==> config.mk <==
export PLATFORM = asap7
export DESIGN_NAME = qam16_symbol_sequencer_flat
export DESIGN_NICKNAME = d
export VERILOG_FILES = /design/src/rtl/qam16_symbol_sequencer_pkg.sv /design/src/rtl/qam16_symbol_sequencer_if.sv /design/src/rtl/qam16_symbol_sequencer_map.sv /design/src/rtl/qam16_symbol_sequencer.sv /design/src/flat_wrapper.sv
export SDC_FILE = /design/constraint.sdc
export NUM_CORES = 1
export LEC_CHECK = 0
export BUFFER_PORTS_ARGS = -buffer_cell BUFx4_ASAP7_75t_R
export CAP_MARGIN = 15
export CELL_PAD_IN_SITES_DETAIL_PLACEMENT = 0
export CELL_PAD_IN_SITES_GLOBAL_PLACEMENT = 2
export CORE_MARGIN = 1
export CORE_UTILIZATION = 40
export CORNER = BC
export CTS_CLUSTER_DIAMETER = 25
export DETAILED_ROUTE_END_ITERATION = 8
export PLACE_DENSITY_LB_ADDON = 0.1
export REMOVE_ABC_BUFFERS = 1
export SLEW_MARGIN = 0
export SYNTH_ARGS = -nofsm -noshare
export SYNTH_HDL_FRONTEND = slang
export SYNTH_HIERARCHICAL = 1
export SYNTH_MINIMUM_KEEP_SIZE = 0
export SYNTH_SLANG_ARGS = --single-unit
==> constraint.sdc <==
# times in ps, capacitances in fF
create_clock -name clk -period 340 [get_ports clk]
set_input_delay 34 -clock clk [delete_from_list [all_inputs] [get_ports clk]]
set_output_delay 34 -clock clk [all_outputs]
set_load 10 [all_outputs]
==> src/rtl/qam16_symbol_sequencer_pkg.sv <==
// qam16_pkg: shared constants, FSM state type and the symbols-per-word helper
// for the QAM-16 symbol sequencer.
//   QAM16_AMPLITUDE_DEFAULT    : base amplitude A = 1/sqrt(10) in Q1.15
//   QAM16_AMPLITUDE_3A_DEFAULT : outer-ring amplitude 3A for the default A
//   qam16_state_t              : sequencer FSM states (IDLE, SEND)
//   qam16_syms()               : number of 4-bit symbols carried by a word
package qam16_pkg;

    localparam logic [15:0] QAM16_AMPLITUDE_DEFAULT    = 16'h287A;
    localparam logic [17:0] QAM16_AMPLITUDE_3A_DEFAULT =
        {2'b00, QAM16_AMPLITUDE_DEFAULT} + {2'b00, QAM16_AMPLITUDE_DEFAULT} +
        {2'b00, QAM16_AMPLITUDE_DEFAULT};

    typedef enum logic {
        IDLE = 1'b0,
        SEND = 1'b1
    } qam16_state_t;

    function automatic int qam16_syms(input int data_width);
        return data_width / 4;
    endfunction

endpackage

==> src/rtl/qam16_symbol_sequencer_if.sv <==
// Stream bundle for the QAM-16 symbol sequencer.
//   s_valid/s_ready/s_data : input word stream (word producer drives valid/data)
//   m_valid/m_ready        : output symbol handshake
//   m_i/m_q                : signed I/Q sample of the current symbol
//   m_last                 : marks the final symbol of a word
// Modport slave is the sequencer's view, master is the surrounding logic's view.
interface qam16_symbol_sequencer_if #(
    parameter int IN_W    = 16,
    parameter int OUT_I_W = 16,
    parameter int OUT_Q_W = 16
);
    logic                      s_valid;
    logic                      s_ready;
    logic [IN_W-1:0]           s_data;
    logic                      m_valid;
    logic                      m_ready;
    logic signed [OUT_I_W-1:0] m_i;
    logic signed [OUT_Q_W-1:0] m_q;
    logic                      m_last;

    modport slave (
        input  s_valid, s_data, m_ready,
        output s_ready, m_valid, m_i, m_q, m_last
    );

    modport master (
        output s_valid, s_data, m_ready,
        input  s_ready, m_valid, m_i, m_q, m_last
    );
endinterface

==> src/rtl/qam16_symbol_sequencer_map.sv <==
// qam16_symbol_map: combinational QAM-16 mapper for one 4-bit nibble.
//   nibble : b[3:0]; b0/b1 select the I/Q sign (0 = positive),
//            b2/b3 select the I/Q magnitude (1 = 3A, 0 = A)
//   sym_i  : A*(1-2*b0)*(1+2*b2), low OUT_I_W bits of the full-precision value
//   sym_q  : A*(1-2*b1)*(1+2*b3), low OUT_Q_W bits of the full-precision value
module qam16_symbol_map
    import qam16_pkg::*;
#(
    parameter int              AMP_W     = 16,
    parameter logic [AMP_W-1:0] AMPLITUDE = QAM16_AMPLITUDE_DEFAULT,
    parameter int              OUT_I_W   = 16,
    parameter int              OUT_Q_W   = 16
) (
    input  logic [3:0]                nibble,
    output logic signed [OUT_I_W-1:0] sym_i,
    output logic signed [OUT_Q_W-1:0] sym_q
);
    // Wide enough for +/-3A and for sign extension into either output width,
    // so taking the low bits is always a plain two's-complement truncation.
    localparam int MAX_OUT_W = (OUT_I_W > OUT_Q_W) ? OUT_I_W : OUT_Q_W;
    localparam int FULL_W    = AMP_W + 3 + MAX_OUT_W;

    localparam logic signed [FULL_W-1:0] AMP_1 = FULL_W'(AMPLITUDE);
    localparam logic signed [FULL_W-1:0] AMP_3 = AMP_1 + AMP_1 + AMP_1;

    logic signed [FULL_W-1:0] mag_i;
    logic signed [FULL_W-1:0] mag_q;
    logic signed [FULL_W-1:0] full_i;
    logic signed [FULL_W-1:0] full_q;

    always_comb begin
        mag_i  = nibble[2] ? AMP_3 : AMP_1;
        mag_q  = nibble[3] ? AMP_3 : AMP_1;
        full_i = nibble[0] ? -mag_i : mag_i;
        full_q = nibble[1] ? -mag_q : mag_q;
        sym_i  = full_i[OUT_I_W-1:0];
        sym_q  = full_q[OUT_Q_W-1:0];
    end
endmodule

==> src/rtl/qam16_symbol_sequencer.sv <==
// qam16_symbol_sequencer: serialises each accepted input word into SYMS
// QAM-16 symbols (lowest nibble first), one registered I/Q pair per output beat.
//   clk    : rising-edge clock
//   rst_n  : asynchronous active-low reset
//   enable : gates acceptance of new words; a word in flight always completes
//   busy   : high while a word is being sent
//   bus    : slave modport of qam16_symbol_sequencer_if (word in, symbols out)
module qam16_symbol_sequencer
    import qam16_pkg::*;
#(
    parameter int          INPUT_DATA_WIDTH    = 16,
    parameter int          OUTPUT_DATA_WIDTH_I = 16,
    parameter int          OUTPUT_DATA_WIDTH_Q = 16,
    parameter logic [15:0] QAM16_AMPLITUDE     = QAM16_AMPLITUDE_DEFAULT
) (
    input  logic                    clk,
    input  logic                    rst_n,
    input  logic                    enable,
    output logic                    busy,
    qam16_symbol_sequencer_if.slave bus
);
    localparam int SYMS  = qam16_syms(INPUT_DATA_WIDTH);
    localparam int IDX_W = (SYMS > 1) ? $clog2(SYMS) : 1;
    localparam int NIB_N = 1 << IDX_W;
    localparam logic [IDX_W-1:0] LAST_IDX = IDX_W'(SYMS - 1);

    qam16_state_t                          state_reg;
    logic [IDX_W-1:0]                      sym_idx_reg;
    logic [INPUT_DATA_WIDTH-1:0]           word_reg;
    logic                                  m_valid_reg;
    logic                                  m_last_reg;
    logic signed [OUTPUT_DATA_WIDTH_I-1:0] m_i_reg;
    logic signed [OUTPUT_DATA_WIDTH_Q-1:0] m_q_reg;

    logic                                  accept;
    logic                                  fire;
    logic [IDX_W-1:0]                      idx_next;
    logic [3:0]                            map_nibble;
    logic signed [OUTPUT_DATA_WIDTH_I-1:0] map_i;
    logic signed [OUTPUT_DATA_WIDTH_Q-1:0] map_q;
    logic [3:0]                            nibble_arr [NIB_N];

    // Nibble table padded to a power of two so idx_next can never index
    // outside the array, whatever SYMS is.
    for (genvar gi = 0; gi < NIB_N; gi++) begin : g_nib
        if (gi < SYMS) begin : g_word
            assign nibble_arr[gi] = word_reg[4*gi +: 4];
        end else begin : g_pad
            assign nibble_arr[gi] = 4'h0;
        end
    end

    // A new word can be taken while idle, or in the very cycle the last symbol
    // of the current word is handed off, which removes the inter-word bubble.
    assign bus.s_ready = enable &&
                         ((state_reg == IDLE) || (m_valid_reg && bus.m_ready && m_last_reg));
    assign accept      = bus.s_valid && bus.s_ready;
    assign fire        = m_valid_reg && bus.m_ready;
    assign idx_next    = sym_idx_reg + IDX_W'(1);

    // The mapper always computes the symbol that will be registered next:
    // symbol 0 of the incoming word on accept, otherwise the following nibble
    // of the held word.
    assign map_nibble = accept ? bus.s_data[3:0] : nibble_arr[idx_next];

    qam16_symbol_map #(
        .AMP_W     (16),
        .AMPLITUDE (QAM16_AMPLITUDE),
        .OUT_I_W   (OUTPUT_DATA_WIDTH_I),
        .OUT_Q_W   (OUTPUT_DATA_WIDTH_Q)
    ) u_map (
        .nibble (map_nibble),
        .sym_i  (map_i),
        .sym_q  (map_q)
    );

    always_ff @(posedge clk or negedge rst_n) begin
        if (!rst_n) begin
            state_reg   <= IDLE;
            sym_idx_reg <= '0;
            word_reg    <= '0;
            m_valid_reg <= 1'b0;
            m_last_reg  <= 1'b0;
            m_i_reg     <= '0;
            m_q_reg     <= '0;
        end else begin
            case (state_reg)
                IDLE: begin
                    if (accept) begin
                        state_reg   <= SEND;
                        word_reg    <= bus.s_data;
                        sym_idx_reg <= '0;
                        m_valid_reg <= 1'b1;
                        m_last_reg  <= (SYMS == 1);
                        m_i_reg     <= map_i;
                        m_q_reg     <= map_q;
                    end
                end
                SEND: begin
                    if (fire && !m_last_reg) begin
                        sym_idx_reg <= idx_next;
                        m_last_reg  <= (idx_next == LAST_IDX);
                        m_i_reg     <= map_i;
                        m_q_reg     <= map_q;
                    end else if (fire && accept) begin
                        word_reg    <= bus.s_data;
                        sym_idx_reg <= '0;
                        m_last_reg  <= (SYMS == 1);
                        m_i_reg     <= map_i;
                        m_q_reg     <= map_q;
                    end else if (fire) begin
                        state_reg   <= IDLE;
                        sym_idx_reg <= '0;
                        m_valid_reg <= 1'b0;
                        m_last_reg  <= 1'b0;
                        m_i_reg     <= '0;
                        m_q_reg     <= '0;
                    end
                end
                default: state_reg <= IDLE;
            endcase
        end
    end

    assign bus.m_valid = m_valid_reg;
    assign bus.m_last  = m_last_reg;
    assign bus.m_i     = m_i_reg;
    assign bus.m_q     = m_q_reg;
    assign busy        = (state_reg == SEND);

endmodule

==> src/flat_wrapper.sv <==
// flat-port wrapper written by rule: the top's interface ports become plain ports
module qam16_symbol_sequencer_flat import qam16_pkg::*;
#(
    parameter int          INPUT_DATA_WIDTH    = 16,
    parameter int          OUTPUT_DATA_WIDTH_I = 16,
    parameter int          OUTPUT_DATA_WIDTH_Q = 16,
    parameter logic [15:0] QAM16_AMPLITUDE     = QAM16_AMPLITUDE_DEFAULT
)
  (clk, rst_n, enable, busy, bus_s_valid, bus_s_data, bus_m_ready, bus_s_ready, bus_m_valid, bus_m_i, bus_m_q, bus_m_last);
  qam16_symbol_sequencer_if #(.IN_W(16), .OUT_I_W(16), .OUT_Q_W(16)) bus_i ();
  input  logic clk;
  input  logic rst_n;
  input  logic enable;
  output logic busy;
  input wire logic [$bits(bus_i.s_valid)-1:0] bus_s_valid;
  input wire logic [$bits(bus_i.s_data)-1:0] bus_s_data;
  input wire logic [$bits(bus_i.m_ready)-1:0] bus_m_ready;
  output wire logic [$bits(bus_i.s_ready)-1:0] bus_s_ready;
  output wire logic [$bits(bus_i.m_valid)-1:0] bus_m_valid;
  output wire logic [$bits(bus_i.m_i)-1:0] bus_m_i;
  output wire logic [$bits(bus_i.m_q)-1:0] bus_m_q;
  output wire logic [$bits(bus_i.m_last)-1:0] bus_m_last;
  assign bus_i.s_valid = bus_s_valid;
  assign bus_i.s_data = bus_s_data;
  assign bus_i.m_ready = bus_m_ready;
  assign bus_s_ready = bus_i.s_ready;
  assign bus_m_valid = bus_i.m_valid;
  assign bus_m_i = bus_i.m_i;
  assign bus_m_q = bus_i.m_q;
  assign bus_m_last = bus_i.m_last;
  qam16_symbol_sequencer #(.INPUT_DATA_WIDTH(INPUT_DATA_WIDTH), .OUTPUT_DATA_WIDTH_I(OUTPUT_DATA_WIDTH_I), .OUTPUT_DATA_WIDTH_Q(OUTPUT_DATA_WIDTH_Q), .QAM16_AMPLITUDE(QAM16_AMPLITUDE)) u_core (.clk(clk), .rst_n(rst_n), .enable(enable), .busy(busy), .bus(bus_i));
endmodule
# After elaboration in Yosys (flattened, before gate mapping)
# Cells that the tools add are included.
# classes
n_eq_ne,7
n_reduce_logical,11
n_bitwise,2
n_mux,40
addsub,3
n_lt_le_gt_ge,1
# op_table
operator,count
$mux 16,12
$pmux 16 s2,3
$neg 15->16,2
$mux 15,2
$mux 4,3
$mux 1,11
$bmux 4 s2,1
$mux 2,4
$ne 2x2->1 const B,4
$logic_and 1x1->1,6
$pmux 1 s2,3
$ne 4x4->1 const B,1
$pmux 2 s2,1
$reduce_and 4->1,1
$ge 3x3->1 const B,1
$not 2->3,1
$reduce_and 3->1,1
$add 2x1->2 const B,1
$eq 2x2->1 const B,1
$ne 2x1->1 const B,1
$reduce_and 2->1,1
$logic_not 1->1,1
$logic_or 1x1->1,1
$not 1->1,1
# word_totals
register_bits,53
in_bits,21
elab_cells,71
out_inout_bits,36

# Logic depth before layout (Yosys ltp)
# Gate-level depths: netlist of run 1.
# depth
word_depth,12
mapped_depth,8
mapped_depth_nobuf,6

# By module
# Netlist of run 1, hierarchy kept.
# by_module_without_submodules
module,seq_area_each_um2,cells_per_inst,n_inst,area_per_inst_um2
qam16_symbol_sequencer,20.091,229,1,35.138
qam16_symbol_map,0.000,34,1,2.770

# Worst setup path before layout of run 1
# No wires, ideal clock.
# synth_path
path_type,register to register
from,register u_core.m_last_reg (netlist: u_core/bus.m_last)
to,register u_core.m_q_reg[12] (netlist: u_core/bus.m_q[12])
path_buffers,2
required_time_ps,325.0
setup_ps,15.0
arrival_time_ps,224.1
period_less_slack_ps,239.1
stages_incl_launch_ff,9
slack_ps,100.9
path_cell_list,DFFASRHQNx1 -> INVx3 -> AO31x2 -> NAND2x1 -> BUFx3 -> AO21x1 -> XOR2x1 -> BUFx2 -> AO32x1
# synth_via
elab_cells_between_ends,18
cone_classes,add/sub (1); eq/ne (2); mux (7); reduce/logical (8)
# synth_lines
item,line_no,text
start: declaration,qam16_symbol_sequencer.sv:31,logic m_last_reg;
start signal: assignment,qam16_symbol_sequencer.sv:94,m_last_reg <= (SYMS == 1);
start signal: assignment,qam16_symbol_sequencer.sv:102,m_last_reg <= (idx_next == LAST_IDX);
start signal: assignment,qam16_symbol_sequencer.sv:108,m_last_reg <= (SYMS == 1);
$logic_and 1x1->1 *,qam16_symbol_sequencer.sv:56,((state_reg == IDLE) || (m_valid_reg && bus.m_ready && m_last_reg));
$logic_or 1x1->1 *,qam16_symbol_sequencer.sv:56,
$logic_and 1x1->1 *,qam16_symbol_sequencer.sv:55,assign bus.s_ready = enable &&
$logic_and 1x1->1 *,qam16_symbol_sequencer.sv:57,assign accept = bus.s_valid && bus.s_ready;
$mux 4 *,qam16_symbol_sequencer.sv:64,assign map_nibble = accept ? bus.s_data[3:0] : nibble_arr[idx_next];
via u_core.map_nibble[1],qam16_symbol_sequencer.sv:38,logic [3:0] map_nibble;
$mux 16 *,qam16_symbol_sequencer_map.sv:35,full_q = nibble[1] ? -mag_q : mag_q;
via u_core.map_q[12],qam16_symbol_sequencer.sv:40,logic signed [OUTPUT_DATA_WIDTH_Q-1:0] map_q;
$mux 16,qam16_symbol_sequencer.sv:105,end else if (fire && accept) begin
$mux 16,qam16_symbol_sequencer.sv:100,if (fire && !m_last_reg) begin
$pmux 16 s2 *,qam16_symbol_sequencer.sv:87,case (state_reg)
end signal: assignment,qam16_symbol_sequencer.sv:96,m_q_reg <= map_q;
end signal: assignment,qam16_symbol_sequencer.sv:104,m_q_reg <= map_q;
end signal: assignment,qam16_symbol_sequencer.sv:110,m_q_reg <= map_q;
end: declaration,qam16_symbol_sequencer.sv:33,logic signed [OUTPUT_DATA_WIDTH_Q-1:0] m_q_reg;
# The timed path passes the listed nets; every way through them passes the cells marked *. The select of a mux whose other input is x is not followed.
# A chain may end at the register's enable or synchronous reset.

# Final worst setup path of run 1
# layout_path
from,register u_core.sym_idx_reg[1]
to,register u_core.m_i_reg[8] (netlist: u_core/bus.m_i[8])
# layout_via
elab_cells_between_ends,13
cone_classes,add/sub (2); mux (10); bitwise (1)
# layout_lines
item,line_no,text
start: declaration,qam16_symbol_sequencer.sv:28,logic [IDX_W-1:0] sym_idx_reg;
start signal: assignment,qam16_symbol_sequencer.sv:101,sym_idx_reg <= idx_next;
$add 2x1->2 *,qam16_symbol_sequencer.sv:59,assign idx_next = sym_idx_reg + IDX_W'(1);
$not 2->3 (not written as such) *,qam16_symbol_sequencer.sv:64,
$bmux 4 s2 *,qam16_symbol_sequencer.sv:64,
$mux 4 (not written as such) * (2 in a row),qam16_symbol_sequencer.sv:64,
$mux 4 *,qam16_symbol_sequencer.sv:64,
via u_core.map_nibble[0],qam16_symbol_sequencer.sv:38,
$mux 16 *,qam16_symbol_sequencer_map.sv:34,full_i = nibble[0] ? -mag_i : mag_i;
$mux 16,qam16_symbol_sequencer.sv:105,
$mux 16,qam16_symbol_sequencer.sv:100,
$pmux 16 s2 *,qam16_symbol_sequencer.sv:87,
end signal: assignment,qam16_symbol_sequencer.sv:95,m_i_reg <= map_i;
end signal: assignment,qam16_symbol_sequencer.sv:103,m_i_reg <= map_i;
end signal: assignment,qam16_symbol_sequencer.sv:109,m_i_reg <= map_i;
end: declaration,qam16_symbol_sequencer.sv:32,logic signed [OUTPUT_DATA_WIDTH_I-1:0] m_i_reg;
# Marks and branches as above.

==> impl_metrics.toml, run 1 <==
[outcome]
status = "finished with violations"
violations = "hold timing"

[clock_tree]
clk_pin_slew_ps = 31
cts_resized = 0
ctsHtreeMaxLevel = 2
cts-root-buf = "BUFx2"
clock_path_buffers = 2
cts_hold_buf = 0
clock_latency_ps = 41
postCtsSetupRepairBufs = 0
cts_sinks = 53
cts_buffers = 5
cts_tree = "built"

[floorplan]
ios = 57
start_util_pct = 41.5
die_w_um = 11.7
die_y_um = 11.7
core_area_um2 = 91.3
num_rows = 35
die-area_um2 = 138

[routing]
routed-wl-m4_um = 48
first_pass_iters = 4
viasPerCell = 5.93
vias = 2431
detail-route-antenna-nets = 0
drc = 0
first_iter_violations = 71
wirelength_um = 639
drt-m2-wl_um = 254
dr_wl_m3_um = 308
wl_per_cell_um = 1.56

[sta]
rsz0062_at_grt = "no"
whs_ps = -0.749
finalClockSkew_ps = 4.02
worst_slew_pin_slew_ps = 146
fin_crit_ps = 246
setup_viol = 0
maxSlewViolCount = 0
period_share_pct = 72.4
tns_ps = 0
slew_headroom_pct = 54.5
fmax_mhz = 4060
hold_violations = 1

[synthesis]
ys_seq_elements = 53
synth-seq-area-share_pct = 53.0
ys_types = 32
syn_area_um2 = 37.9
async_flop_share_pct = 100
yosysWarnings = 34
ys.flop_type = "DFFASRHQNx1"
avgSynthCellArea_um2 = 0.144
syn_inst = 263

[placement]
port_buffers = 56
dp_hpwl_um = 449
dp_cells = 403
place.gp.congestion = 0.521

[worst_setup_path]
cp_max_fo = 19
rr_worst_depth = 6
startpoint_type = "flip-flop"
end_kind = "flip-flop"
regToRegEndpoint = "u_core/bus.m_i[8]"
worstSetupPathType = "flip-flop to flip-flop"
r2r-start = "u_core/sym_idx_reg[1]"
crit_arrival_ps = 275
cp.required_ps = 369
reg2reg_slack_ps = 94

[global_routing]
grt_pass1_wl_um = 1030
grt-ovfl-total = 0
grt_pass1_vias = 2301
grt_max_degree = 54
grt_usage_pct = 5.73

[pwr]
power.density_nw_per_um2 = 5770
leakage_nw = 23.5
ir_drop_uv = 1930

[min_path]
worstHoldPathType = "primary input to asynchronous set/reset pin"

[finish]
fill_cells = 545
diodes = 0
areaGrowthSynthToFinish_pct = 19.8
fin_nets = 361
multiInputGateArea_um2 = 11.9
final_cell_mix = "BUFx4, TIEHIx1, DFFASRHQNx1"
layout-drive-gt1-share_pct = 25.6
layoutNonFillerInstCount = 410
ff_latch_area_um2 = 20.1
final_common_cell = "BUFx4"

[run]
maxCapViolations = 0
-- metrics by stage --
| stage | setup WS (ps) | util (%) | power [mW] | hold slack [ps] | area [um2] |
|---|---|---|---|---|---|
| floorplan | 84.9 | - | 0.146 | 17.1 | 37.0 |
| global placement | 103 | 49.1 | 0.160 | 40.7 | 44.8 |
| detailed placement | 100 | 49.1 | 0.160 | 40.7 | 44.8 |
| CTS | 95.0 | 49.7 | 0.265 | 5.04 | 45.4 |
| global route | 85.6 | 49.7 | 0.271 | 2.64 | 45.4 |
| finish | 93.9 | 49.7 | 0.262 | -0.749 | 45.4 |
-- worst max-delay path: stages (launching register included) --
cell	delay [ps]
DFFASRHQNx1	92
NAND2x1	24
OA211x2	22
AO21x1	12
AO21x1	31
XOR2x1	26
AO32x1	22
-- cell type report --
type | instances | share of cell area (%)
Timing Repair Buffer | 57 | 12.8
Inverter | 55 | 5.52
Tie cell | 57 | 5.49
Clock buffer | 6 | 1.19
Multi-Input combinational cell | 111 | 26.1
Tap cell | 70 | 4.49
Clock inverter | 1 | 0.193
Sequential cell | 53 | 44.2
-- cell usage after synthesis (2+ instances only) --
| library cell | number | area (um2) |
|---|---|---|
| AOI21x1 | 2 | 0.233 |
| BUFx2 | 33 | 2.41 |
| BUFx6f | 3 | 0.437 |
| AO21x1 | 22 | 1.92 |
| NOR2x1 | 4 | 0.350 |
| AO32x1 | 32 | 3.73 |
| XOR2x1 | 2 | 0.350 |
| DFFASRHQNx1 | 53 | 20.1 |
| NAND2x1 | 6 | 0.525 |
| INVx3 | 2 | 0.146 |
| BUFx3 | 4 | 0.350 |
| AO21x2 | 7 | 0.714 |
| TIEHIx1 | 2 | 0.0875 |
| AND3x1 | 16 | 1.40 |
| AND3x2 | 2 | 0.204 |
| INVx1 | 52 | 2.27 |
| AO31x2 | 2 | 0.467 |
| XNOR2x1 | 2 | 0.350 |
| OA211x2 | 4 | 0.467 |
-- routing by layer --
layer  vias to the layer above  share of wire, %  GRT usage, %
M7                           -                 0             0
M6                           0                 0             0
M5                           0               4.2          1.98
M4                          31               7.5          2.20
M3                         123                48          11.7
M2                        1330                40          12.2
M1                         947                 -             -
-- logic make-up after synthesis --
logic type      synth area share (%)
simple gates                    8.62
compound gates                  20.8
flops                           53.0
other cells                    0.346
xor+xnor                        1.85
buf+inv                         15.3
-- where the power goes --
group          leakage, nW  internal (mW)  switching, mW
logic                 17.7        0.00793         0.0154
registers             5.41          0.132              0
clock network        0.435         0.0355         0.0714
-- how the worst max path moves through the flow --
stage / from / to / slack, ps / cells past startpoint
after floorplan: u_core/bus.m_last / u_core/bus.m_q[12] / 85 / 6
after global placement: u_core/sym_idx_reg[1] / u_core/bus.m_q[12] / 103 / 6
after detailed placement: u_core/sym_idx_reg[1] / u_core/bus.m_i[8] / 100 / 6
after CTS: u_core/sym_idx_reg[1] / u_core/bus.m_q[2] / 95 / 6
after global routing: u_core/sym_idx_reg[1] / u_core/bus.m_i[8] / 86 / 6
final: u_core/sym_idx_reg[1] / u_core/bus.m_i[8] / 94 / 6
Note: power is estimated with default switching activity, not from simulation.
==> run 2, diff against run 1 <==
Settings changed: CORE_UTILIZATION 40 to 37.
Clock period 340 ps to 257 ps, I/O delays scaled along.
==> run 2 against run 1 <==
The run now ends clean. Worst setup slack worse by 76 ps. Critical endpoint is now bus_s_ready. Hold slack improved by 5.0 ps. Non-clock buffer count up 4.
==> impl_metrics.toml, run 2 (synthesized netlist as in run 1, its figures left out) <==
[sta]
period_share_pct = 92.9
setup_viol = 0
worst_slew_pin_slew_ps = 142
maxSlewViolCount = 0
fmax_mhz = 4190
rsz0062_at_grt = "no"
tns_ps = 0
whs_ps = 4.21
slew_headroom_pct = 55.6
hold_violations = 0
finalClockSkew_ps = 4.50
fin_crit_ps = 239

[routing]
first_pass_iters = 3
viasPerCell = 6.04
routed-wl-m4_um = 52
first_iter_violations = 151
wl_per_cell_um = 1.66
vias = 2530
detail-route-antenna-nets = 0
dr_wl_m3_um = 333
drt-m2-wl_um = 279
wirelength_um = 694
drc = 0

[floorplan]
die-area_um2 = 147
die_w_um = 12.1
core_area_um2 = 100
num_rows = 37
start_util_pct = 37.8
die_y_um = 12.1
ios = 57

[clock_tree]
cts_buffers = 5
cts_tree = "built"
clock_path_buffers = 2
clock_latency_ps = 43
cts_hold_buf = 1
postCtsSetupRepairBufs = 0
cts_sinks = 53
clk_pin_slew_ps = 35
cts-root-buf = "BUFx2"
ctsHtreeMaxLevel = 2
cts_resized = 0

[global_routing]
grt.busiest_layer = "M2"
m4_usage_pct = 1.83
grt_pass1_wl_um = 1130
grt_max_degree = 54
use_m2_pct = 13.5
grt_usage_pct = 5.84
grt-ovfl-total = 0
grt_use_m3_pct = 11.4
grt_pass1_vias = 2342

[finish]
final_cell_mix = "BUFx4, TIEHIx1, DFFASRHQNx1"
final_area_um2 = 46.0
fin_nets = 365
final_common_cell = "BUFx4"
areaGrowthSynthToFinish_pct = 21.2
layout-drive-gt1-share_pct = 26.7
diodes = 0

[placement]
place.gp.congestion = 0.493
port_buffers = 56
dp_hpwl_um = 477
dpl-instance-area_um2 = 45.2

[worst_setup_path]
crit_arrival_ps = 213
path_cells = "INVx3 > AO31x2 > BUFx3 > AND2x2 > BUFx4"
startpoint_type = "flip-flop"
slowest_stage = "DFFASRHQNx1"
cp_max_fo = 14
crit_path_max_incr_delay_ps = 63
end_kind = "primary output"
worstSetupPathType = "flip-flop to primary output"
cp.required_ps = 231

[pwr]
leakage_nw = 23.9
power.density_nw_per_um2 = 7770
total_power_mw = 0.357
ir_drop_uv = 2810

[min_path]
worstHoldPathType = "primary input to asynchronous set/reset pin"

[outcome]
status = "complete, no violations"

[run]
maxCapViolations = 0
==> run 2: cell type report <==
| class | count | area (um2) |
|---|---|---|
| clock buffers | 6 | 0.539 |
| clock inverters | 2 | 0.160 |
| fillers | 551 | 54.4 |
| inverters | 55 | 2.51 |
| multi-input cells | 111 | 11.9 |
| flip-flops and latches | 53 | 20.1 |
| well taps | 74 | 2.16 |
| tie cells | 57 | 2.49 |
| repair buffers | 61 | 6.14 |
==> run 2: metal layers <==
metal  share of wire, %  up-vias
M1                    -      958
M2                   40     1405
M3                   48      136
M4                  7.5       31
M5                  3.9        0
M6                    0        0
M7                    0        -
==> run 2: path summary, 6_finish.rpt <==
path / startpoint / end / slack [ps] / cells past startpoint
worst max-delay path: u_core/bus.m_last / bus_s_ready / 18 / 5
worst min-delay path: rst_n / u_core/word_reg[14] / 4 / 2
worst max register to register: u_core/bus.m_last / u_core/bus.m_i[2] / 25 / 7
worst min register to register: u_core/word_reg[14] / u_core/word_reg[14] / 41 / 1
max in group asynchronous: rst_n / u_core/bus.m_q[7] / 222 / 2
min in group clk: bus_s_data[15] / u_core/word_reg[15] / 5 / 3
==> run 2: power breakdown <==
| group | switching [mW] | leakage [nW] | internal (mW) |
|---|---|---|---|
| combinational | 0.0209 | 18.0 | 0.0108 |
| sequential | 0 | 5.41 | 0.175 |
| clock | 0.101 | 0.484 | 0.0495 |
| total | 0.122 | 23.9 | 0.235 |
==> run 2: critical path, delay by kind of cell (launching register included) <==
family	cells	cell delay [ps]
AO/OA/AOI/OAI	1	24
flip-flops	1	63
AND/OR/NAND/NOR	1	19
buffers and inverters	3	61
==> run 2: metrics by stage <==
step / cells / utilization [%] / setup slack [ps]
floorplan: 276 / - / 1.93
global placement: 410 / 45.0 / 32.5
detailed placement: 410 / 45.0 / 33.3
CTS: 419 / 45.8 / 16.0
global route: 419 / 45.8 / 9.53
finish: 419 / 45.8 / 18.2
==> run 3, diff against run 2 <==
Settings changed: CORE_UTILIZATION 37 to 33, SYNTH_HIERARCHICAL 1 to not set, SYNTH_MINIMUM_KEEP_SIZE 0 to not set.
==> run 3 against run 2 <==
Utilization down 2.9 points. Clock skew decreased by 1.5 ps. Worst setup slack improved by 20 ps. Synthesized cell count decreased by 31%. Critical endpoint unchanged. Largest cell class unchanged. Highest routed layer unchanged.
==> impl_metrics.toml, run 3 <==
[finish]
multiInputGateArea_um2 = 10.1
largest_reg_flops = 16
ff_latch_area_um2 = 11.4
fin_nets = 264
fill_cells = 399
diodes = 0
final_area_um2 = 32.2
areaGrowthSynthToFinish_pct = 27.8
final_common_cell = "BUFx4"
final_cell_mix = "BUFx4, DFFASRHQNx1, TIEHIx1"
layout-drive-gt1-share_pct = 38.9

[synthesis]
synth-compound-area-share_pct = 20.8
synth_xor_area_share_pct = 3.88
avgSynthCellArea_um2 = 0.139
yosysWarnings = 1
synth_common_cells = "DFFASRHQNx1, BUFx2, AO21x1"
ys_top_cells_by_area = "DFFASRHQNx1, AO21x1, BUFx2"
synth_largest_area_cell = "DFFASRHQNx1"
async_flop_share_pct = 100
synth_comb_area_leader = "compound AO/OA/AOI/OAI gates"
synthAdderAreaFrac_pct = 0
synthSimpleGateAreaFrac_pct = 15.3
ys_seq_elements = 30
synth-seq-area-share_pct = 45.1
synth_top_area_share_pct = 45.1
ys.flop_type = "DFFASRHQNx1"
synth.most_common_cell = "DFFASRHQNx1"
ys_types = 30
syn_inst = 181
syn_area_um2 = 25.2

[worst_setup_path]
end_kind = "primary output"
rr_worst_depth = 4
reg2reg_slack_ps = 47
cp_num_buf_inv = 1
slowest_stage = "DFFASRHQNx1"
critPathTopFamily = "flip-flops"
crit_path_max_incr_delay_ps = 66
cp_max_fo = 11
r2r-start = "u_core.busy"
crit_arrival_ps = 193
regToRegEndpoint = "u_core.bus.m_i[13]"
path_cells = "AO31x2 > AND2x2 > BUFx4"
cp.required_ps = 231
startpoint_type = "flip-flop"
worstSetupPathType = "flip-flop to primary output"

[global_routing]
grt_pass1_wl_um = 816
grt-ovfl-total = 0
grt_max_degree = 31
grt_pass1_vias = 1728
grt_usage_pct = 5.68

[pwr]
ir_drop_uv = 3080
sw_frac_of_total_pct = 26.6
leakage_nw = 21.2
comb_power_share_pct = 9.3
p_switching_mw = 0.0760
p_int_mw = 0.209
power.density_nw_per_um2 = 8870
pwr-share-clk_pct = 47.5
power.share.sequential_pct = 43.2

[floorplan]
die_y_um = 10.7
num_rows = 32
ios = 57
die_w_um = 10.7
core_area_um2 = 75.1
die-area_um2 = 115
start_util_pct = 33.5

[sta]
rsz0062_at_grt = "no"
worst_slew_pin_slew_ps = 77.0
maxSlewViolCount = 0
hold_violations = 0
period_share_pct = 85.3
tns_ps = 0
slew_headroom_pct = 75.9
setup_viol = 0
fmax_mhz = 4560
fin_crit_ps = 219
finalClockSkew_ps = 3.02

[routing]
drc = 0
vias = 1711
wl_per_cell_um = 1.61
first_iter_violations = 33
first_pass_iters = 3
wirelength_um = 496
detail-route-antenna-nets = 0
viasPerCell = 5.56

[placement]
port_buffers = 54
dpl-instance-area_um2 = 31.3
dp_hpwl_um = 375
place.gp.congestion = 0.532

[clock_tree]
cts_buffers = 5
clk_pin_slew_ps = 22
clock_latency_ps = 37
clock_path_buffers = 2
cts_tree = "built"
cts-root-buf = "BUFx2"
cts_resized = 0
ctsHtreeMaxLevel = 2
cts_sinks = 30

[outcome]
status = "complete, no violations"

[run]
maxCapViolations = 0

[min_path]
worstHoldStart = "bus_s_data[15]"
hold_path_depth = 2
worstHoldPathType = "primary input to flip-flop"
worstHoldEndpoint = "u_core.word_reg[15]"
[run 3: cell count changes after synthesis, moves of 6 or more]
cell         before  now
AND3x1           16    9
BUFx2            33   25
AO32x1           32    1
NAND2x1           6   14
OA21x2            1    7
INVx1            52   18
DFFASRHQNx1      53   30
NOR2x1            4   10
AO21x2            7    1
[run 3: cell type report]
cell class	count	share of cell area, %
multi-input combinational	97	31.3
tie	32	4.35
timing repair buffer	56	17.6
inverter	21	2.99
clock buffer	8	2.63
sequential	30	35.3
tap	64	5.80
[run 3: worst max-delay path by stage]
stage	from	end	cells past startpoint
global route	u_core.busy	bus_s_ready	3
floorplan	u_core.bus.m_q[10]	u_core.bus.m_q[10]	3
CTS	u_core.busy	bus_s_ready	3
finish	u_core.busy	bus_s_ready	3
global placement	u_core.busy	u_core.bus.m_i[13]	4
detailed placement	u_core.busy	u_core.bus.m_i[13]	4
[run 3: kinds of logic after synthesis]
kind of cell,count (synthesis)
buf+inv,52
compound gates,48
simple gates,43
flops,30
xor+xnor,6
other cells,2
[run 3: routing by layer]
| metal | track usage, % | vias up | wire [um] |
|---|---|---|---|
| M7 | 0 | - | 0 |
| M6 | 0 | 0 | 0 |
| M5 | 2.12 | 0 | 27 |
| M4 | 2.65 | 31 | 49 |
| M3 | 10.8 | 87 | 228 |
| M2 | 12.4 | 930 | 191 |
| M1 | - | 663 | - |
[run 3: what timing repair did]
| item | in CTS | in global routing |
|---|---|---|
| hold buffers | 1 | 0 |
| setup buffers | 0 | 0 |
| endpoints found under the hold margin | 30 | 0 |
[run 3: power by group through the flow]
| stage | sequential, mW | combinational (mW) | clock [mW] |
|---|---|---|---|
| after floorplan | 0.127 | 0.0102 | 0 |
| after detailed placement | 0.127 | 0.0262 | 0 |
| after CTS | 0.123 | 0.0266 | 0.138 |
| after global placement | 0.127 | 0.0262 | 0 |
| after global routing | 0.123 | 0.0280 | 0.143 |
| final | 0.123 | 0.0264 | 0.136 |
[run 3: through the flow]
step	hold slack, ps	util, %	setup WS [ps]	instances	total power [mW]
after floorplan	8.80	-	39.2	180	0.138
after global placement	36.9	41.6	53.5	299	0.154
after detailed placement	37.3	41.6	50.1	299	0.154
after CTS	3.49	42.9	37.0	308	0.288
after global routing	2.21	42.9	31.4	308	0.294
final	4.17	42.9	37.9	308	0.285
